[config.mk]
export PLATFORM = asap7
export DESIGN_NAME = alu_datapath_p_flat
export DESIGN_NICKNAME = d
export VERILOG_FILES = /design/src/rtl/alu_datapath_p_pkg.sv /design/src/rtl/alu_datapath_p_if.sv /design/src/rtl/alu_datapath_p_gpr_file.sv /design/src/rtl/alu_datapath_p.sv /design/src/flat_wrapper.sv
export SDC_FILE = /design/constraint.sdc
export NUM_CORES = 1
export LEC_CHECK = 0
export BUFFER_PORTS_ARGS = -buffer_cell BUFx2_ASAP7_75t_R
export CAP_MARGIN = 0
export CELL_PAD_IN_SITES_DETAIL_PLACEMENT = 2
export CELL_PAD_IN_SITES_GLOBAL_PLACEMENT = 2
export CORE_UTILIZATION = 38
export CORNER = BC
export CTS_CLUSTER_DIAMETER = 15
export DETAILED_ROUTE_END_ITERATION = 16
export PLACE_DENSITY_LB_ADDON = 0.1
export SLEW_MARGIN = 0
export SYNTH_ARGS = -nofsm -noshare
export SYNTH_HDL_FRONTEND = slang
export SYNTH_SLANG_ARGS = --single-unit
[constraint.sdc]
# times in ps, capacitances in fF
create_clock -name clock -period 290 [get_ports clock]
set_input_delay 58 -clock clock [delete_from_list [all_inputs] [get_ports clock]]
set_output_delay 58 -clock clock [all_outputs]
set_load 1 [all_outputs]
[src/rtl/alu_datapath_p_pkg.sv]
// Shared opcode map and decode helpers for the execute datapath, sequencer and decoder.
package alu_datapath_p_pkg;

    localparam int OPW = 4;

    localparam logic [3:0] OP_ADD_A  = 4'h0;
    localparam logic [3:0] OP_MOV_AB = 4'h1;
    localparam logic [3:0] OP_IN_A   = 4'h2;
    localparam logic [3:0] OP_MOV_AI = 4'h3;
    localparam logic [3:0] OP_MOV_BA = 4'h4;
    localparam logic [3:0] OP_ADD_B  = 4'h5;
    localparam logic [3:0] OP_IN_B   = 4'h6;
    localparam logic [3:0] OP_MOV_BI = 4'h7;
    localparam logic [3:0] OP_JMP_0  = 4'h8;
    localparam logic [3:0] OP_OUT_B  = 4'h9;
    localparam logic [3:0] OP_JMP_1  = 4'hA;
    localparam logic [3:0] OP_OUT_I  = 4'hB;
    localparam logic [3:0] OP_ST_B   = 4'hC;
    localparam logic [3:0] OP_LD_B   = 4'hD;
    localparam logic [3:0] OP_RSV_0  = 4'hE;
    localparam logic [3:0] OP_RSV_1  = 4'hF;

    typedef enum logic [1:0] {
        SRC_ZERO = 2'd0,
        SRC_A    = 2'd1,
        SRC_B    = 2'd2,
        SRC_IN   = 2'd3
    } src_sel_e;

    typedef enum logic [2:0] {
        DST_NONE = 3'd0,
        DST_A    = 3'd1,
        DST_B    = 3'd2,
        DST_OUT  = 3'd3,
        DST_GPR  = 3'd4,
        DST_LD   = 3'd5
    } dst_sel_e;

    typedef struct packed {
        src_sel_e src;
        dst_sel_e dst;
        logic     upd_c;
        logic     is_out;
    } decode_t;

    // Sequencer-only opcodes fall through to the default: no write, carry held.
    function automatic decode_t decode_op(input logic [3:0] op);
        decode_t d;
        d.src    = SRC_ZERO;
        d.dst    = DST_NONE;
        d.upd_c  = 1'b0;
        d.is_out = 1'b0;
        case (op)
            OP_ADD_A:  begin d.src = SRC_A;    d.dst = DST_A;   d.upd_c = 1'b1; end
            OP_MOV_AB: begin d.src = SRC_B;    d.dst = DST_A;   d.upd_c = 1'b1; end
            OP_IN_A:   begin d.src = SRC_IN;   d.dst = DST_A;   d.upd_c = 1'b1; end
            OP_MOV_AI: begin d.src = SRC_ZERO; d.dst = DST_A;   d.upd_c = 1'b1; end
            OP_MOV_BA: begin d.src = SRC_A;    d.dst = DST_B;   d.upd_c = 1'b1; end
            OP_ADD_B:  begin d.src = SRC_B;    d.dst = DST_B;   d.upd_c = 1'b1; end
            OP_IN_B:   begin d.src = SRC_IN;   d.dst = DST_B;   d.upd_c = 1'b1; end
            OP_MOV_BI: begin d.src = SRC_ZERO; d.dst = DST_B;   d.upd_c = 1'b1; end
            OP_OUT_B:  begin d.src = SRC_B;    d.dst = DST_OUT; d.upd_c = 1'b1; d.is_out = 1'b1; end
            OP_OUT_I:  begin d.src = SRC_ZERO; d.dst = DST_OUT; d.upd_c = 1'b1; d.is_out = 1'b1; end
            OP_ST_B:   begin d.dst = DST_GPR; end
            OP_LD_B:   begin d.dst = DST_LD;  end
            default:   begin d.dst = DST_NONE; end
        endcase
        return d;
    endfunction

endpackage

[src/rtl/alu_datapath_p_if.sv]
// Instruction/result bundle between the fetch/decode stage, the execute datapath and the sequencer.
interface alu_datapath_p_if #(
    parameter int WIDTH = 4,
    parameter int OPW   = 4
);
    logic                 instr_valid;
    logic [OPW+WIDTH-1:0] d_bus;
    logic [WIDTH-1:0]     in_port;
    logic                 cflag;
    logic [WIDTH-1:0]     a_reg_out;
    logic [WIDTH-1:0]     b_reg_out;
    logic [WIDTH-1:0]     out_port;
    logic                 out_valid;

    modport master (
        output instr_valid, d_bus, in_port,
        input  cflag, a_reg_out, b_reg_out, out_port, out_valid
    );

    modport slave (
        input  instr_valid, d_bus, in_port,
        output cflag, a_reg_out, b_reg_out, out_port, out_valid
    );
endinterface

[src/rtl/alu_datapath_p_gpr_file.sv]
// General-purpose register array: one write port, one combinational read port.
// Out-of-range addresses drop writes and read back as zero.
module alu_datapath_p_gpr_file #(
    parameter int WIDTH     = 4,
    parameter int GPR_DEPTH = 16
) (
    input  logic             clock,
    input  logic             reset,
    input  logic             we,
    input  logic [WIDTH-1:0] waddr,
    input  logic [WIDTH-1:0] wdata,
    input  logic [WIDTH-1:0] raddr,
    output logic [WIDTH-1:0] rdata
);
    localparam int             AW      = (GPR_DEPTH > 1) ? $clog2(GPR_DEPTH) : 1;
    localparam logic [WIDTH:0] DEPTH_L = (WIDTH+1)'(GPR_DEPTH);

    logic [WIDTH-1:0] mem_r [GPR_DEPTH];
    logic             wr_in_range_s;
    logic             rd_in_range_s;

    assign wr_in_range_s = ({1'b0, waddr} < DEPTH_L);
    assign rd_in_range_s = ({1'b0, raddr} < DEPTH_L);

    // Register array with asynchronous clear.
    always_ff @(posedge clock or negedge reset) begin
        if (!reset) begin
            for (int i = 0; i < GPR_DEPTH; i++) begin
                mem_r[i] <= '0;
            end
        end else if (we && wr_in_range_s) begin
            mem_r[waddr[AW-1:0]] <= wdata;
        end else begin
            mem_r <= mem_r;
        end
    end

    // Combinational read, zero when the index is beyond the array.
    always_comb begin
        rdata = '0;
        if (rd_in_range_s) begin
            rdata = mem_r[raddr[AW-1:0]];
        end else begin
            rdata = '0;
        end
    end

endmodule

[src/rtl/alu_datapath_p.sv]
// Execute datapath: A/B accumulators, OUT port, carry flag and GPR file,
// driven by one decoded instruction per cycle.
module alu_datapath_p
    import alu_datapath_p_pkg::*;
#(
    parameter int WIDTH     = 4,
    parameter int GPR_DEPTH = 16,
    parameter int OPW       = 4
) (
    input  logic              clock,
    input  logic              reset,
    alu_datapath_p_if.slave   bus
);
    logic [OPW-1:0]   opcode_s;
    logic [WIDTH-1:0] imm_s;
    decode_t          dec_s;
    logic [WIDTH-1:0] src_s;
    logic [WIDTH:0]   sum_s;
    logic [WIDTH-1:0] gpr_rdata_s;
    logic             gpr_we_s;

    logic [WIDTH-1:0] a_r,   a_nxt_s;
    logic [WIDTH-1:0] b_r,   b_nxt_s;
    logic [WIDTH-1:0] out_r, out_nxt_s;
    logic             c_r,   c_nxt_s;
    logic             ov_r,  ov_nxt_s;

    assign opcode_s = bus.d_bus[OPW+WIDTH-1:WIDTH];
    assign imm_s    = bus.d_bus[WIDTH-1:0];
    assign dec_s    = decode_op(opcode_s);

    // Source operand select for the shared adder.
    always_comb begin
        src_s = '0;
        case (dec_s.src)
            SRC_ZERO: src_s = '0;
            SRC_A:    src_s = a_r;
            SRC_B:    src_s = b_r;
            SRC_IN:   src_s = bus.in_port;
            default:  src_s = '0;
        endcase
    end

    assign sum_s    = {1'b0, src_s} + {1'b0, imm_s};
    assign gpr_we_s = bus.instr_valid && (dec_s.dst == DST_GPR);

    alu_datapath_p_gpr_file #(
        .WIDTH     (WIDTH),
        .GPR_DEPTH (GPR_DEPTH)
    ) u_gpr (
        .clock (clock),
        .reset (reset),
        .we    (gpr_we_s),
        .waddr (imm_s),
        .wdata (b_r),
        .raddr (imm_s),
        .rdata (gpr_rdata_s)
    );

    // Next-state for architectural registers; nothing moves without instr_valid.
    always_comb begin
        a_nxt_s   = a_r;
        b_nxt_s   = b_r;
        out_nxt_s = out_r;
        c_nxt_s   = c_r;
        ov_nxt_s  = 1'b0;
        if (bus.instr_valid) begin
            case (dec_s.dst)
                DST_A:   a_nxt_s   = sum_s[WIDTH-1:0];
                DST_B:   b_nxt_s   = sum_s[WIDTH-1:0];
                DST_OUT: out_nxt_s = sum_s[WIDTH-1:0];
                DST_LD:  b_nxt_s   = gpr_rdata_s;
                default: a_nxt_s   = a_r;
            endcase
            if (dec_s.upd_c) begin
                c_nxt_s = sum_s[WIDTH];
            end else begin
                c_nxt_s = c_r;
            end
            ov_nxt_s = dec_s.is_out;
        end else begin
            ov_nxt_s = 1'b0;
        end
    end

    // Architectural state registers with asynchronous clear.
    always_ff @(posedge clock or negedge reset) begin
        if (!reset) begin
            a_r   <= '0;
            b_r   <= '0;
            out_r <= '0;
            c_r   <= 1'b0;
            ov_r  <= 1'b0;
        end else begin
            a_r   <= a_nxt_s;
            b_r   <= b_nxt_s;
            out_r <= out_nxt_s;
            c_r   <= c_nxt_s;
            ov_r  <= ov_nxt_s;
        end
    end

    assign bus.a_reg_out = a_r;
    assign bus.b_reg_out = b_r;
    assign bus.out_port  = out_r;
    assign bus.cflag     = c_r;
    assign bus.out_valid = ov_r;

endmodule

[src/flat_wrapper.sv]
// flat-port wrapper written by rule: the top's interface ports become plain ports
module alu_datapath_p_flat import alu_datapath_p_pkg::*;
#(
    parameter int WIDTH     = 4,
    parameter int GPR_DEPTH = 16,
    parameter int OPW       = 4
)
  (clock, reset, bus_instr_valid, bus_d_bus, bus_in_port, bus_cflag, bus_a_reg_out, bus_b_reg_out, bus_out_port, bus_out_valid);
  alu_datapath_p_if #(.WIDTH(WIDTH), .OPW(OPW)) bus_i ();
  input  logic clock;
  input  logic reset;
  input wire logic [$bits(bus_i.instr_valid)-1:0] bus_instr_valid;
  input wire logic [$bits(bus_i.d_bus)-1:0] bus_d_bus;
  input wire logic [$bits(bus_i.in_port)-1:0] bus_in_port;
  output wire logic [$bits(bus_i.cflag)-1:0] bus_cflag;
  output wire logic [$bits(bus_i.a_reg_out)-1:0] bus_a_reg_out;
  output wire logic [$bits(bus_i.b_reg_out)-1:0] bus_b_reg_out;
  output wire logic [$bits(bus_i.out_port)-1:0] bus_out_port;
  output wire logic [$bits(bus_i.out_valid)-1:0] bus_out_valid;
  assign bus_i.instr_valid = bus_instr_valid;
  assign bus_i.d_bus = bus_d_bus;
  assign bus_i.in_port = bus_in_port;
  assign bus_cflag = bus_i.cflag;
  assign bus_a_reg_out = bus_i.a_reg_out;
  assign bus_b_reg_out = bus_i.b_reg_out;
  assign bus_out_port = bus_i.out_port;
  assign bus_out_valid = bus_i.out_valid;
  alu_datapath_p #(.WIDTH(WIDTH), .GPR_DEPTH(GPR_DEPTH), .OPW(OPW)) u_core (.clock(clock), .reset(reset), .bus(bus_i));
endmodule
After elaboration in Yosys (flattened, before gate mapping)
Index checks and enable logic that the tools add are counted.
{"block": "op_classes", "addsub": 1, "n_mul": 0, "div": 0, "order_cmp": 2, "n_eq_ne": 19, "n_shift": 0, "muxes": 13, "bitwise_logic": 1, "reduce_logical": 16}
{"operator": "$bwmux 64", "count": 1}
{"operator": "$bmux 4 s4", "count": 1}
{"operator": "$demux 4 s4", "count": 1}
{"operator": "$eq 4x3->1 const B", "count": 4}
{"operator": "$eq 4x4->1 const B", "count": 4}
{"operator": "$pmux 4 s4", "count": 1}
{"operator": "$pmux 3 s5", "count": 1}
{"operator": "$mux 4", "count": 3}
{"operator": "$reduce_or 10->1", "count": 1}
{"operator": "$eq 4x2->1 const B", "count": 2}
{"operator": "$pmux 4 s2", "count": 1}
{"operator": "$reduce_and 2->1", "count": 4}
{"operator": "$reduce_or 4->1", "count": 2}
{"operator": "$eq 3x2->1 const B", "count": 2}
{"operator": "$eq 3x3->1 const B", "count": 2}
{"operator": "$pmux 2 s3", "count": 1}
{"operator": "$reduce_or 2->1", "count": 3}
{"operator": "$add 4x4->5", "count": 1}
{"operator": "$ge 5x5->1 const B", "count": 1}
{"operator": "$lt 5x1->1 const B", "count": 1}
{"operator": "$not 4->5", "count": 1}
{"operator": "$eq 2x2->1 const B", "count": 2}
{"operator": "$eq 4x1->1 const B", "count": 1}
{"operator": "$logic_not 4->1", "count": 1}
{"operator": "7 further kinds", "count": 10}
{"block": "totals", "register_bits": 78, "latchBits": 0, "ram_bits": 0, "mem_bits_ro": 0, "in_bits": 15, "out_inout_bits": 14, "word_cells": 73, "memories": 0}

Depth between registers and ports, before layout
Gate-level depths: netlist of run 1.
{"block": "depth", "depth_word": 7, "depth_mapped": 9, "mapped_depth_nobuf": 8}

Cells and area by module
From an unflattened synthesis of run 1, not the netlist that was laid out.
{"block": "hier_totals", "hier_cells": 477, "area_unflattened_um2": 65.945}
{"mod": "alu_datapath_p_gpr_file", "n_inst": 1, "cells_each": 363, "area_per_inst_um2": 52.080, "seq_area_each_um2": 24.261}
{"mod": "alu_datapath_p", "n_inst": 1, "cells_each": 114, "area_per_inst_um2": 13.866, "seq_area_each_um2": 5.307}

Worst setup path after synthesis of run 1
Ideal clock, no wire load.
{"block": "synth_path", "path_kind": "input to register", "start": "input bus_d_bus[7]", "end": "register u_core.out_r[3], in the netlist u_core.bus.out_port[3]", "setup_ps": 14.7, "arrival_time_ps": 264.4, "required_time_ps": 275.3, "path_slack_ps": 10.9, "cell_stages": 9, "n_path_buf": 1, "cell_sequence": "BUFx3 -> AND2x2 -> OR3x1 -> OAI22x1 -> MAJx2 -> MAJx2 -> FAx1 -> NAND2x1 -> OA21x2"}
{"block": "synth_via", "elab_chain_len": 6, "elab_cells_between_ends": 28, "classes_between": "add/sub: 1; eq/ne: 15; mux: 3; reduce/logical: 9"}
{"item": "start, declared", "line_no": "flat_wrapper.sv:13", "source": "input wire logic [$bits(bus_i.d_bus)-1:0] bus_d_bus;"}
{"item": "$eq 4x1->1 (tied with other cells)", "line_no": "alu_datapath_p_pkg.sv:53", "source": "case (op)"}
{"item": "$reduce_or 3->1 (no source line) / $reduce_or 2->1 (equally long branches)"}
{"item": "$pmux 2 s3", "line_no": "alu_datapath_p_pkg.sv:53"}
{"item": "$eq 2x2->1 (tied with other cells)", "line_no": "alu_datapath_p.sv:35", "source": "case (dec_s.src)"}
{"item": "$pmux 4 s4", "line_no": "alu_datapath_p.sv:35"}
{"item": "$add 4x4->5", "line_no": "alu_datapath_p.sv:44", "source": "assign sum_s = {1'b0, src_s} + {1'b0, imm_s};"}
{"item": "end signal, assigned", "line_no": "alu_datapath_p.sv:97", "source": "out_r <= out_nxt_s;"}
{"item": "end, declared", "line_no": "alu_datapath_p.sv:24", "source": "logic [WIDTH-1:0] out_r, out_nxt_s;"}
Parallel ways exist; a longest one is shown, timed or not.
A chain may end at the register's enable or synchronous reset.

Worst setup path in the final report of run 1
{"block": "layout_path", "start": "register u_core.a_r[0], in the netlist u_core.bus.a_reg_out[0]", "end": "register u_core.out_r[3], in the netlist u_core.bus.out_port[3]"}
{"block": "layout_via", "elab_chain_len": 2}
{"item": "start, declared", "line_no": "alu_datapath_p.sv:22", "source": "logic [WIDTH-1:0] a_r, a_nxt_s;"}
{"item": "start signal, assigned", "line_no": "alu_datapath_p.sv:95", "source": "a_r <= a_nxt_s;"}
{"item": "$pmux 4 s4", "line_no": "alu_datapath_p.sv:35"}
{"item": "$add 4x4->5", "line_no": "alu_datapath_p.sv:44"}
No other way between the ends.

==> metrics.yaml, run 1 <==
yosys.area.top_type: "DFFASRHQNx1"
grt_pass1_vias: 4508
synthArstFlopShare_pct: 100
fill_cells: 1085
irDropWorstVdd_mv: 2.78
cts_root_buffer: "BUFx4"
tightest_slew_ps: 96.6
ys_types: 32
ys_seq_area_share_pct: 45.2
ys_ff_latch: 78
ys_warn_count: 1
placed_cell_area_um2: 72.8
post-route-util_pct: 44.0
drive_above_1_share_pct: 35.9
die_x_um: 15.1
tns_ps: 0
synth_area_leaders: "DFFASRHQNx1 (45%), OA21x2 (13%), NAND2x1 (11%)"
leakagePower_nw: 39.9
cts_max_level: 3
yosysMostFrequentCell: "NAND2x1"
fmax_mhz: 4020
fin_area_um2: 74.5
period_needed_ps: 249
cts_tree: "built"
grt_max_degree: 62
cts_sinks: 78
cap_violations: 0
start_util_pct: 38.7
firstDrtPassIters: 4
r2r_end: "u_core.bus.out_port[3]$_DFFE_PN0P_"
wl_per_cell_um: 2.31
vias: 4587
hold_class: "input pin to async pin"
cts_hold_buf: 0
start_kind: "flop"
synth_top_cells_by_count: "NAND2x1 (85), OA21x2 (83), DFFASRHQNx1 (78)"
slew_viol_final: 0
reg2reg_from: "u_core.bus.a_reg_out[0]$_DFFE_PN0P_"
status: "completed"
cts_buffer_depth: 2
rsz0062_at_grt: "no"
syn_inst: 467
critPathCaptureType: "flop"
ioPinCount: 29
period_share_pct: 85.8
die_area_um2: 229
cp.required_ps: 325
cts_resized: 0
final_net_count: 589
die_h_um: 15.1
hold_viol: 0
track_usage_pct: 8.69
ys.flop_type: "DFFASRHQNx1"
insertedDiodeCount: 0
worstRegToRegCells: 9
syn_area_um2: 65.5
grt_pass1_wl_um: 2470
first_iter_violations: 124
row_count: 48
viasPerCell: 6.82
post-cts-setup-buffers: 0
maxSlewHeadroom_pct: 69.8
grt_overflow: 0
clk_pin_slew_worst_paths_ps: 22
crit_arrival_ps: 284
synth_top_cell_area_share_pct: 45.2
drtAntennaViolNets: 0
path_class: "flop to flop"
io_buffers: 28
syn_to_final_growth_pct: 13.8
drc: 0
routed_wl_um: 1550
setup-violations-final: 0
clk_latency_ps: 49
place.gp.congestion: 0.546
ff2ff_setup_slack_ps: 41
pwr_density_cell_mw_per_mm2: 12500
dp_hpwl_um: 1080
worst-path-max-fanout: 3
finClkSkew_ps: 3.89
core_um2: 169
numCtsBuffers: 9
syn_avg_cell_area_um2: 0.140
==> worst max-delay path by stage <==
stage	start	end	slack (ps)	depth (start not counted)
after detailed placement	bus_d_bus[6]	u_core.bus.b_reg_out[3]$_DFFE_PN0P_	11	10
after CTS	u_core.bus.a_reg_out[0]$_DFFE_PN0P_	u_core.bus.out_port[3]$_DFFE_PN0P_	44	9
after global placement	bus_d_bus[6]	u_core.bus.out_port[3]$_DFFE_PN0P_	15	10
final	u_core.bus.a_reg_out[0]$_DFFE_PN0P_	u_core.bus.out_port[3]$_DFFE_PN0P_	41	9
after floorplan	bus_d_bus[7]	u_core.bus.out_port[3]$_DFFE_PN0P_	11	9
after global routing	u_core.bus.a_reg_out[0]$_DFFE_PN0P_	u_core.bus.out_port[3]$_DFFE_PN0P_	34	9
==> metrics by stage <==
| stage | std cells | hold slack, ps | setup slack, ps | total power, W |
|---|---|---|---|---|
| CTS | 673 | 20.3 | 43.9 | 0.000936 |
| global placement | 657 | 39.9 | 15.0 | 0.000689 |
| global route | 673 | 20.3 | 33.8 | 0.000964 |
| detailed placement | 657 | 40.1 | 11.1 | 0.000693 |
| floorplan | 544 | 38.1 | 10.9 | 0.000620 |
| finish | 673 | 19.7 | 41.2 | 0.000930 |
==> cell families after synthesis <==
| logic type | count (synthesis) | synth area share, % |
|---|---|---|
| and+or+nand+nor | 129 | 18.3 |
| buffers and inverters | 86 | 8.04 |
| adders and majority gates | 4 | 1.02 |
| xor gates and xnor gates | 2 | 0.490 |
| DFF | 78 | 45.2 |
| other | 1 | 0.0668 |
| AOI/OAI and AO/OA | 167 | 26.9 |
==> placed cells by master (no fill, tap or decap) <==
cell type	instances
AO21x1	37
NOR2x1	5
BUFx2	28
TIEHIx1	78
CKINVDCx5p33	1
AO211x2	2
MAJx2	2
BUFx24	1
NAND2x1	85
OAI22x1	3
NAND2x2	8
INVx1	58
BUFx3	15
XNOR2x2	2
FAx1	2
AO22x2	2
AND3x1	4
OA21x2	83
OA33x2	2
INVx3	5
OR3x1	4
OA211x2	32
BUFx4	9
AND4x1	4
OR2x2	4
AND5x1	1
AND4x2	2
AOI21x1	6
OR5x1	1
AND2x2	7
OR4x1	4
DFFASRHQNx1	78
INVx4	2
==> registers in the layout (all words and copies together), names as in the netlist <==
register / flops
u_core.u_gpr.mem_r: 64
u_core.bus.a_reg_out: 4
u_core.bus.b_reg_out: 4
u_core.bus.cflag: 1
u_core.bus.out_port: 4
u_core.bus.out_valid: 1
==> where the power goes <==
part           internal, W  switching, W
clock network    0.0000892      0.000159
registers         0.000375     0.0000284
logic             0.000129      0.000150
total             0.000592      0.000338
==> layout make-up <==
class	instances	area [um2]	area share, %
clock buffers	9	0.919	1.23
repair buffers	44	3.79	5.09
well taps	96	2.80	3.76
inverters	59	2.61	3.50
tie cells	78	3.41	4.58
flip-flops and latches	78	29.6	39.7
multi-input cells	302	30.6	41.1
clock inverters	7	0.787	1.06
==> critical path, cell delays in order (launching register included) <==
cell         delay [ps]
DFFASRHQNx1          53
OR2x2                20
AO21x1               17
AOI21x1              16
MAJx2                21
MAJx2                19
FAx1                 39
BUFx3                22
NAND2x1              10
OA21x2               17
==> routing by layer <==
| metal | part of all wire, % | wire, um | global-route usage [%] | up-vias |
|---|---|---|---|---|
| M5 | 1.8 | 28 | 2.40 | 0 |
| M6 | 0 | 0 | 0 | 0 |
| M2 | 42 | 653 | 20.7 | 2680 |
| M1 | - | - | - | 1693 |
| M3 | 50 | 779 | 17.7 | 186 |
| M7 | 0 | 0 | 0 | - |
| M4 | 5.9 | 91 | 1.40 | 28 |
(Power assumes the default switching activity.)
==> run 2, diff against run 1 <==
- CORE_UTILIZATION: 38 -> 30
==> run 2 against run 1 <==
Clock power grew 16%; critical path type unchanged; register-to-register slack improved by 15 ps; sequential power about the same; via count decreased by 1.3%; clock skew shrank 0.17 ps; largest cell class unchanged; non-clock buffer count down 5; maximum frequency increased by 6.5%; core utilization fell by 9.3 points.
==> metrics.yaml, run 2 (synthesis results as in run 1) <==
numCtsBuffers: 9
pwr_density_cell_mw_per_mm2: 13000
cts_sinks: 78
power_w: 0.000970
ioPinCount: 29
cts_hold_buf: 0
critPathCaptureType: "flop"
path_class: "flop to flop"
start_util_pct: 30.5
critPathSlowestCell: "DFFASRHQNx1"
final_cell_mix: "NAND2x1 (85), OA21x2 (83), DFFASRHQNx1 (78), TIEHIx1 (78), INVx1 (58)"
irDropWorstVdd_mv: 2.57
tightest_slew_ps: 114
clk_pin_slew_worst_paths_ps: 21
fmax_mhz: 4280
post-route-util_pct: 34.7
path_buf_inv: 1
fill_cells: 1241
regMostFlops: "u_core.u_gpr.mem_r"
core_um2: 215
post-cts-setup-buffers: 0
m2_length_um: 730
grt_pass1_vias: 4450
die_x_um: 16.8
hold_viol: 0
finClkSkew_ps: 3.71
insertedDiodeCount: 0
critical-path-top-delay-family: "adder cells"
layout_commonest_cell: "NAND2x1"
rsz0062_at_grt: "no"
drive_above_1_share_pct: 35.3
syn_to_final_growth_pct: 13.8
reg2reg_from: "u_core.bus.a_reg_out[0]$_DFFE_PN0P_"
final_net_count: 584
status: "completed"
drc: 0
cpPeakStageDelay_ps: 51
place.gp.congestion: 0.576
track_usage_pct: 7.42
routed_wl_um: 1670
drtAntennaViolNets: 0
io_buffers: 28
firstDrtPassIters: 4
dp_slack_ps: 19.0
setup-violations-final: 0
largest_reg_flops: 64
wl_per_cell_um: 2.45
hold_class: "input pin to async pin"
vias: 4528
clk_latency_ps: 50
dpl.cell_count: 664
route.m4.wl_um: 72
viasPerCell: 6.66
ff2ff_setup_slack_ps: 56
grt_pass1_wl_um: 2580
maxSlewHeadroom_pct: 64.5
die_area_um2: 281
timing.final.ws_setup_ps: 56.4
critPathLaunch: "u_core.bus.a_reg_out[0]$_DFFE_PN0P_"
grt_overflow: 0
cts_buffer_depth: 2
dp_hpwl_um: 1140
r2r_end: "u_core.bus.b_reg_out[3]$_DFFE_PN0P_"
period_needed_ps: 234
cts_max_level: 3
crit_arrival_ps: 270
tns_ps: 0
worstRegToRegCells: 9
leakagePower_nw: 39.7
cts_resized: 0
worst-path-max-fanout: 3
final_cells: 680
top_layer: "M5"
path_cells: "OR2x2 > AO21x1 > AOI21x1 > MAJx2 > MAJx2 > FAx1 > BUFx3 > AOI21x1 > AO22x2"
row_count: 54
first_iter_violations: 124
start_kind: "flop"
period_share_pct: 80.5
cts_tree: "built"
cap_violations: 0
grt_max_degree: 51
cts_root_buffer: "BUFx4"
die_h_um: 16.8
m3_wirelength_um: 833
cp.required_ps: 326
slew_viol_final: 0
==> run 2: how the worst max path moves through the flow <==
stage | to | slack [ps] | depth (start not counted)
5_1_grt | u_core.bus.a_reg_out[3]$_DFFE_PN0P_ | 47 | 9
6_report | u_core.bus.b_reg_out[3]$_DFFE_PN0P_ | 56 | 9
4_1_cts | u_core.bus.b_reg_out[3]$_DFFE_PN0P_ | 56 | 9
3_3_place_gp | u_core.bus.out_port[3]$_DFFE_PN0P_ | 20 | 10
3_5_place_dp | u_core.bus.b_reg_out[3]$_DFFE_PN0P_ | 19 | 10
2_1_floorplan | u_core.bus.out_port[3]$_DFFE_PN0P_ | 11 | 9
==> run 2: layout make-up <==
type                            instances  area, um2  area share [%]
Clock inverter                          5      0.700           0.939
Clock buffer                           11       1.33            1.78
Inverter                               59       2.61            3.50
Timing Repair Buffer                   39       3.18            4.26
Tie cell                               78       3.41            4.58
Sequential cell                        78       29.6            39.7
Multi-Input combinational cell        302       30.6            41.1
Tap cell                              108       3.15            4.22
==> run 2: metal layers <==
metal | global-route usage (%) | vias to the layer above
M2 | 17.8 | 2681
M3 | 15.0 | 139
M7 | 0 | -
M6 | 0 | 0
M1 | - | 1683
M5 | 1.94 | 0
M4 | 1.38 | 25
==> run 2: worst reg2reg max path, delay by kind of cell (launching register included) <==
kind | cells | stage delay [ps]
buffers and inverters | 1 | 20
AO/OA/AOI/OAI | 4 | 61
AND/OR/NAND/NOR | 1 | 20
flip-flops | 1 | 51
adder cells (fa/ha/maj) | 3 | 69
==> run 2: power breakdown <==
| part | total [W] | switching, W | internal [W] |
|---|---|---|---|
| sequential | 0.000403 | 0.0000285 | 0.000375 |
| combinational | 0.000276 | 0.000150 | 0.000126 |
| clock | 0.000290 | 0.000164 | 0.000126 |
==> run 2: stage by stage <==
stage               area [um2]  hold slack [ps]
floorplan                 68.8             38.1
global placement          72.5             39.8
detailed placement        72.5             39.7
CTS                       74.5             23.0
global route              74.5             20.3
finish                    74.5             19.4
==> run 3, diff against run 2 <==
- clock period: 290 -> 210 ps (I/O delays scaled with it)
==> run 3 against run 2 <==
The flow now finishes with violations (negative setup slack); die area unchanged; sequential share of layout area is 2.0 points lower; flip-flop and latch count did not move; global-route usage fell by 0.057 points; wire length down 0.96%; critical path depth unchanged; first-iteration DRC count shrank 15%.
==> metrics.yaml, run 3 (synthesis results as in run 1) <==
worstRegToRegCells: 9
cts_tree: "built"
status: "complete, but fails checks"
clk_pin_slew_worst_paths_ps: 18
crit_arrival_ps: 270
layout_commonest_cell: "NAND2x1"
r2r_end: "u_core.bus.b_reg_out[3]$_DFFE_PN0P_"
worst-path-max-fanout: 2
routed_wl_um: 1650
core_um2: 215
drive_above_1_share_pct: 40.4
grt_overflow: 0
largest_reg_flops: 64
drtAntennaViolNets: 0
irDropWorstVdd_mv: 3.71
grt_pass1_vias: 4542
leakagePower_nw: 44.3
viasPerCell: 6.47
hold_class: "input pin to async pin"
io_buffers: 28
grt_max_degree: 79
numCtsBuffers: 9
tns_ps: -102
slew_viol_final: 0
syn_to_final_growth_pct: 19.8
insertedDiodeCount: 0
cts_buffer_depth: 2
critPathCaptureType: "flop"
period_share_pct: 112
place.gp.congestion: 0.562
cp.required_ps: 244
tightest_slew_ps: 188
die_area_um2: 281
fill_cells: 1293
finClkSkew_ps: 3.73
reg2reg_from: "u_core.bus.a_reg_out[0]$_DFFE_PN0P_"
vias: 4668
start_util_pct: 30.5
drc: 0
rsz0062_at_grt: "yes"
firstDrtPassIters: 3
track_usage_pct: 7.36
dp_slack_ps: -50.1
clk_latency_ps: 49
ioPinCount: 29
regMostFlops: "u_core.u_gpr.mem_r"
setup-violations-final: 7
final_net_count: 628
grt_pass1_wl_um: 2580
row_count: 54
final_cell_mix: "NAND2x1 (85), OA21x2 (83), DFFASRHQNx1 (78), TIEHIx1 (78), INVx1 (55)"
hold_slack_ps: 8.12
cts_root_buffer: "BUFx4"
cap_violations: 0
maxSlewHeadroom_pct: 41.1
wl_per_cell_um: 2.29
cts_sinks: 78
cts_max_level: 3
first_iter_violations: 105
dp_hpwl_um: 1210
ff2ff_setup_slack_ps: -26
period_needed_ps: 236
hold_viol: 0
violations: "negative setup slack"
start_kind: "flop"
fmax_mhz: 4240
timing.final.ws_setup_ps: -26.1
die_h_um: 16.8
path_class: "flop to flop"
pwr_density_cell_mw_per_mm2: 16900
die_x_um: 16.8
-- run 3: cell types whose count changed in the layout (fill, tap and decap cells not counted), moves of 2 or more --
cell and delta:
BUFx3 +36, BUFx6f +7, INVx1 -3, AND2x2 -2, AND2x4 +2, BUFx2 +2
-- run 3: worst max path at each step --
stage                                             start                             endpoint  slack, ps  cells after the start
finish              u_core.bus.a_reg_out[0]$_DFFE_PN0P_  u_core.bus.b_reg_out[3]$_DFFE_PN0P_        -26                      9
global route        u_core.bus.a_reg_out[0]$_DFFE_PN0P_  u_core.bus.b_reg_out[3]$_DFFE_PN0P_        -36                      9
CTS                 u_core.bus.a_reg_out[0]$_DFFE_PN0P_  u_core.bus.b_reg_out[3]$_DFFE_PN0P_        -26                      9
detailed placement                         bus_d_bus[7]  u_core.bus.b_reg_out[3]$_DFFE_PN0P_        -50                     10
global placement                           bus_d_bus[7]  u_core.bus.b_reg_out[3]$_DFFE_PN0P_        -48                     10
floorplan                                  bus_d_bus[7]  u_core.bus.a_reg_out[3]$_DFFE_PN0P_        -38                      9
-- run 3: area by class of cell --
type                       count  area [um2]  share of cell area [%]
multi-input combinational    302        30.7                    39.2
sequential                    78        29.6                    37.7
timing repair buffer          83        7.42                    9.46
tie                           78        3.41                    4.35
tap                          108        3.15                    4.01
inverter                      59        2.70                    3.44
clock buffer                  11        1.22                    1.56
clock inverter                 3       0.248                   0.316
-- run 3: metal layers --
metal | vias up | GRT usage (%) | wire length, um
M1 | 1769 | - | -
M2 | 2732 | 17.6 | 721
M3 | 146 | 15.0 | 834
M4 | 21 | 1.68 | 76
M5 | 0 | 1.48 | 21
M6 | 0 | 0 | 0
M7 | - | 0 | 0
-- run 3: power breakdown --
group	leakage [nW]	internal, W	total [W]	switching, W
Combinational	34.0	0.000204	0.000420	0.000216
Clock	1.14	0.000149	0.000349	0.000200
Sequential	9.15	0.000519	0.000557	0.0000380
Total	44.3	0.000872	0.00133	0.000455
-- run 3: repair_timing --
action / 4_1_cts / 5_1_grt
hold buffers: 0 / 1
gates resized for setup: 6 / 2
setup buffers: 3 / 1
setup endpoints to repair: 9 / 10
pin swaps: 5 / 4
endpoints found under the hold margin: 0 / 1
-- run 3: stage by stage --
| step | cell area [um2] | util (%) | power [W] | std cells |
|---|---|---|---|---|
| floorplan | 69.1 | - | 0.000858 | 544 |
| global placement | 76.6 | 35.6 | 0.000987 | 705 |
| detailed placement | 76.6 | 35.6 | 0.000990 | 705 |
| CTS | 78.5 | 36.5 | 0.00134 | 722 |
| global route | 78.5 | 36.5 | 0.00138 | 722 |
| finish | 78.5 | 36.5 | 0.00133 | 722 |
-- run 3: worst max-delay path, stage by stage (launching register included) --
cell and delay [ps]:
DFFASRHQNx1 47, OR2x2 19, AO21x1 17, AOI21x1 13, MAJx2 19, MAJx2 19, FAx1 40, BUFx3 22
AOI21x1 9, AO22x2 17
